==> src/rtl/elastic_pipeline_reg_pkg.sv <==
// Shared definitions for the elastic pipeline stage: state encodings and the
// MEM/WB payload layout packed into the stage data bus.
package elastic_pipeline_reg_pkg;

  localparam logic [1:0] ST_EMPTY = 2'd0;
  localparam logic [1:0] ST_FULL  = 2'd1;
  localparam logic [1:0] ST_SKID  = 2'd2;

  // MEM/WB packing, MSB first: reg_we, wb_sel, four 32-bit data words, rd.
  typedef struct packed {
    logic             reg_we;
    logic [1:0]       wb_sel;
    logic [3:0][31:0] data;
    logic [4:0]       rd;
  } memwb_t;

  localparam int MEMWB_WIDTH   = $bits(memwb_t);
  localparam int MEMWB_RD_LSB  = 0;
  localparam int MEMWB_RD_W    = 5;
  localparam int MEMWB_DAT_LSB = 5;
  localparam int MEMWB_DAT_W   = 128;
  localparam int MEMWB_SEL_LSB = 133;
  localparam int MEMWB_SEL_W   = 2;
  localparam int MEMWB_WE_LSB  = 135;

  function automatic logic [1:0] occupancy_of(input logic [1:0] state);
    case (state)
      ST_FULL: occupancy_of = 2'd1;
      ST_SKID: occupancy_of = 2'd2;
      default: occupancy_of = 2'd0;
    endcase
  endfunction

endpackage

==> src/rtl/elastic_pipeline_reg_sat_counter.sv <==
// Saturating up-counter with synchronous clear; holds at all-ones instead of wrapping.
module sat_counter #(
  parameter int WIDTH = 16
) (
  input  logic             CLK,
  input  logic             RESET,
  input  logic             inc,
  input  logic             clear,
  output logic [WIDTH-1:0] count
);

  always_ff @(posedge CLK) begin
    if (RESET || clear) begin
      count <= '0;
    end else if (inc && (count != {WIDTH{1'b1}})) begin
      count <= count + 1'b1;
    end
  end

endmodule

==> src/rtl/elastic_pipeline_reg.sv <==
// Elastic pipeline stage register: valid/ready handshake with a 2-entry skid buffer,
// global stall, flush and a saturating stall-cycle counter.
module elastic_pipeline_reg
  import elastic_pipeline_reg_pkg::*;
#(
  parameter int DATA_WIDTH    = MEMWB_WIDTH,
  parameter int CNT_WIDTH     = 16,
  parameter bit ZERO_ON_FLUSH = 1'b1
) (
  input  logic                  CLK,
  input  logic                  RESET,
  input  logic                  FLUSH,
  input  logic                  STALL,
  input  logic                  IN_VALID,
  output logic                  IN_READY,
  input  logic [DATA_WIDTH-1:0] IN_DATA,
  output logic                  OUT_VALID,
  input  logic                  OUT_READY,
  output logic [DATA_WIDTH-1:0] OUT_DATA,
  output logic [1:0]            OCCUPANCY,
  output logic [CNT_WIDTH-1:0]  STALL_COUNT
);

  logic [1:0]            state_reg, state_next;
  logic [DATA_WIDTH-1:0] main_reg, main_next;
  logic [DATA_WIDTH-1:0] skid_reg, skid_next;
  logic                  in_fire, out_fire;

  assign IN_READY  = (state_reg != ST_SKID) && !STALL && !FLUSH;
  assign OUT_VALID = (state_reg != ST_EMPTY);
  assign OUT_DATA  = main_reg;
  assign OCCUPANCY = occupancy_of(state_reg);

  assign in_fire  = IN_VALID && IN_READY;
  assign out_fire = OUT_VALID && OUT_READY && !STALL;

  always_comb begin
    state_next = state_reg;
    main_next  = main_reg;
    skid_next  = skid_reg;
    if (FLUSH) begin
      state_next = ST_EMPTY;
      if (ZERO_ON_FLUSH) begin
        main_next = '0;
        skid_next = '0;
      end
    end else if (!STALL) begin
      case (state_reg)
        ST_EMPTY: begin
          if (in_fire) begin
            state_next = ST_FULL;
            main_next  = IN_DATA;
          end
        end
        ST_FULL: begin
          if (in_fire && out_fire) begin
            main_next = IN_DATA;
          end else if (in_fire) begin
            state_next = ST_SKID;
            skid_next  = IN_DATA;
          end else if (out_fire) begin
            state_next = ST_EMPTY;
          end
        end
        ST_SKID: begin
          // IN_READY is low here, so only the drain into main can happen.
          if (out_fire) begin
            state_next = ST_FULL;
            main_next  = skid_reg;
          end
        end
        default: state_next = ST_EMPTY;
      endcase
    end
  end

  always_ff @(posedge CLK) begin
    if (RESET) begin
      state_reg <= ST_EMPTY;
      main_reg  <= '0;
      skid_reg  <= '0;
    end else begin
      state_reg <= state_next;
      main_reg  <= main_next;
      skid_reg  <= skid_next;
    end
  end

  sat_counter #(
    .WIDTH(CNT_WIDTH)
  ) u_stall_cnt (
    .CLK  (CLK),
    .RESET(RESET),
    .inc  (OUT_VALID && !out_fire),
    .clear(1'b0),
    .count(STALL_COUNT)
  );

endmodule

==> config.mk <==
export PLATFORM = ihp-sg13g2
export DESIGN_NAME = elastic_pipeline_reg
export DESIGN_NICKNAME = d
export VERILOG_FILES = /design/src/rtl/elastic_pipeline_reg_pkg.sv /design/src/rtl/elastic_pipeline_reg_sat_counter.sv /design/src/rtl/elastic_pipeline_reg.sv
export SDC_FILE = /design/constraint.sdc
export NUM_CORES = 1
export LEC_CHECK = 0
export BUFFER_PORTS_ARGS = -buffer_cell sg13g2_buf_2
export CORE_ASPECT_RATIO = 1.2
export CORE_MARGIN = 20
export CORE_UTILIZATION = 30
export CTS_BUF_LIST = sg13g2_buf_16
export CTS_CLUSTER_SIZE = 5
export DETAILED_ROUTE_END_ITERATION = 6
export GPL_TIMING_DRIVEN = 0
export PLACE_DENSITY = 0.55
export SKIP_LAST_GASP = 1
export SLEW_MARGIN = 5
export SYNTH_ARGS = -nofsm -noshare
export SYNTH_HDL_FRONTEND = slang
export SYNTH_HIERARCHICAL = 1
export SYNTH_SLANG_ARGS = --single-unit
export TNS_END_PERCENT = 20
==> constraint.sdc <==
create_clock -name CLK -period 1.1 [get_ports CLK]
set_input_delay 0.11 -clock CLK [delete_from_list [all_inputs] [get_ports CLK]]
set_output_delay 0.11 -clock CLK [all_outputs]
set_load 0.01 [all_outputs]
==> results.md <==
- Status: complete, but fails checks
- Failing checks: fanout limit, setup timing
- Critical path required time: 1290 ps
- Crit-path max FO: 5
- Max_cap viols: 0
- Initial antenna violation count: 0
- Most used cell, CP: buf_1
- Metal2 Use GR: 20.2%
- Initial Utilization: 30.4%
- IO Port Bufs: 295
- Endpoints failing hold: 0
- Pre-antenna DRT Iters: 4
- Metal3 usage: 15.7%
- DRC Markers: 0
- Fin. max-slew vios: 0
- Max-fanout violation count: 1
- Crit Reg-Reg Startpoint: state_reg[0]
- H-tree lvl count: 4
- Sequential fraction of the synthesis area: 55.1%
- HPWL Detailed: 58.8 mm
- Yosys Warn Count: 4
- CTS max path bufs: 3
- Number of library cell types mapped by synthesis: 33
- Element type at the critical path start: register
- Critical Path AT: 1620 ps
- Mapped Area: 0.0258 mm²
- Grt ovf: 0
- Area leader, netlist: dfrbpq_1
- R2r setup slk: -330 ps
- Actual slew at the worst max-slew pin: 365 ps
- Clock slew seen by the registers of the worst setup and hold paths: 20 ps
- Synth area leaders: dfrbpq_1, nor3_1, nand2_1, a221oi_1, a21oi_1
- Nets: 2639
- DRT antenna net count: 0
- Final setup viols: 283
- DR iter-0 viols: 628
- Tot Pwr: 30900 µW
- Worst Path Buf+Inv: 4
- Ant. Diodes: 0
- Clock Sinks: 290
- Worst setup path startpoint: state_reg[0]
- Setup ws final: -330 ps
- Vias per cell: 5.65
- Hold Path Origin: STALL
- Layout overhead on the synthesized area: 56.9%
- Layout Skew: 10.2 ps
- Gr busiest metal: Metal2
- Worst hold path type: primary input to register
- Ordered list of cells on the worst path: buf_1 -> inv_1 -> a22oi_1 -> buf_8 -> nand4_1 -> nor4_2 -> buf_1 -> nor2_1 -> nor3_1
- Worst hold margin: 93.7 ps
- Post-Route WL: 77.3 mm
- # IOs: 298
- Die H: 361 µm
- Die width: 308 µm
- Largest net degree at the start of global routing: 17
- Gr usage total: 8.92%
- Mapped Cells: 1513
- Crit share post-route: 130%
- Layout cell share with drive strength beyond 1: 25.8%
- Critical-path top delay cell: nor4_2
- TritonCTS clock tree: done
- Crit path max-delay family: simple AND/OR/NAND/NOR gates
- DR vias: 14.2k
- Grt Metal4 use: 0.220%
- Slew margin rel.: 85.4%
- GPL Wtd Cong: 0.568
- Setup TNS: -59300 ps
- Clock Tree Root: buf_16
- Number of global-route vias before repair: 14.8k
- N_taps: 0
- Floorplan row count: 84
- Worst skew pair latency: 320 ps
- Core area: 0.0849 mm²
- Leakage power: 3.12 µW
- Post-placement cell count: 2248
- Pre-CTS WS: -1130 ps
- Routed len/inst: 30.9 µm
- CP Class: register to register
- Crit. End Element: register
- FILL cells: 4889
- Die ar.: 0.111 mm²
- First-pass GRT wire length: 113 mm
- Pwr dens: 765 mW/mm²
- Avg Inst Size Synth: 17.0 µm²
- Leading cell type in the layout, fill and taps excluded: buf_2
- Max Fclk: 0.699 GHz
- Flops & latches, synth: 290
- Share of the synthesized area in the top cell type: 55.1%
- Post-Layout Cell Count: 2506
- CP max stage delay: 270 ps
- CTS buffer count: 75
- Max VDD drop: 17.1 mV
- RSZ-0062 raised after global routing: yes
- Commonest non-fill, non-tap cells in the layout: buf_2, tiehi, dfrbpq_1
- Final min period: 1430 ps
[final timing paths]
check,end,cells after the start
max,u_stall_cnt/count[13],9
min,state_reg[1],3
max reg2reg,u_stall_cnt/count[13],9
min reg2reg,skid_reg[127],2
[tightest hold or removal path: stages]
cell and delay [ps]:
buf_2 100, o21ai_1 110, a21oi_1 50
[cell type report]
type | instances | area, µm² | share of cell area (%)
buffer | 155 | 2100 | 5.19
inverter | 9 | 67.1 | 0.166
timing repair buffer | 623 | 8070 | 20.0
multi-input combinational | 1051 | 10200 | 25.1
clock buffer | 81 | 3670 | 9.09
sequential | 290 | 14200 | 35.2
clock inverter | 5 | 27.2 | 0.0673
tie | 292 | 2120 | 5.24
[cells by family after synthesis]
logic type	after synthesis	share of synthesized area [%]
compound gates	296	13.3
xor+xnor	1	0.0563
simple gates	751	24.9
mux	3	0.211
other cells	3	0.0845
flops	290	55.1
buf+inv	169	6.33
[cells in the mapped netlist]
library cell	number
dfrbpq_1	290
nand2_1	281
nor3_1	280
a21oi_1	149
and2_1	141
a221oi_1	136
buf_1	74
buf_2	61
buf_8	14
nor2_1	12
buf_4	11
o21ai_1	10
inv_1	8
nand4_1	6
and4_1	5
nor2b_1	5
nand3_1	4
mux2_1	3
nor4_2	3
and3_1	2
nor3_2	2
or2_1	2
or3_1	2
or4_1	2
tiehi	2
a22oi_1	1
inv_2	1
nand2b_1	1
nand2b_2	1
nor2_2	1
or3_2	1
tielo	1
xnor2_1	1
[metrics by stage]
| step | util [%] | area (µm²) |
|---|---|---|
| global route | 47.6 | 40400 |
| CTS | 46.4 | 39400 |
| floorplan | - | 27900 |
| detailed placement | 37.3 | 31700 |
| global placement | 36.0 | 30600 |
| finish | 47.6 | 40400 |
[routing by layer]
| layer | wire length, µm | up-vias |
|---|---|---|
| Metal1 | - | 7324 |
| Metal2 | 37900 | 6611 |
| Metal3 | 37800 | 230 |
| Metal4 | 1590 | 0 |
| Metal5 | 0 | - |
[power breakdown]
part           internal, µW  switching (µW)
combinational           773             738
sequential            14400            42.5
clock                 10700            4250
[repair_timing]
item,CTS,global route
setup buffers,23,18
hold buffers,136,0
resized for setup,216,139
hold endpoints to repair,137,0
endpoints found under the setup margin,289,290
pin swaps,88,63
(Power assumes the default switching activity.)
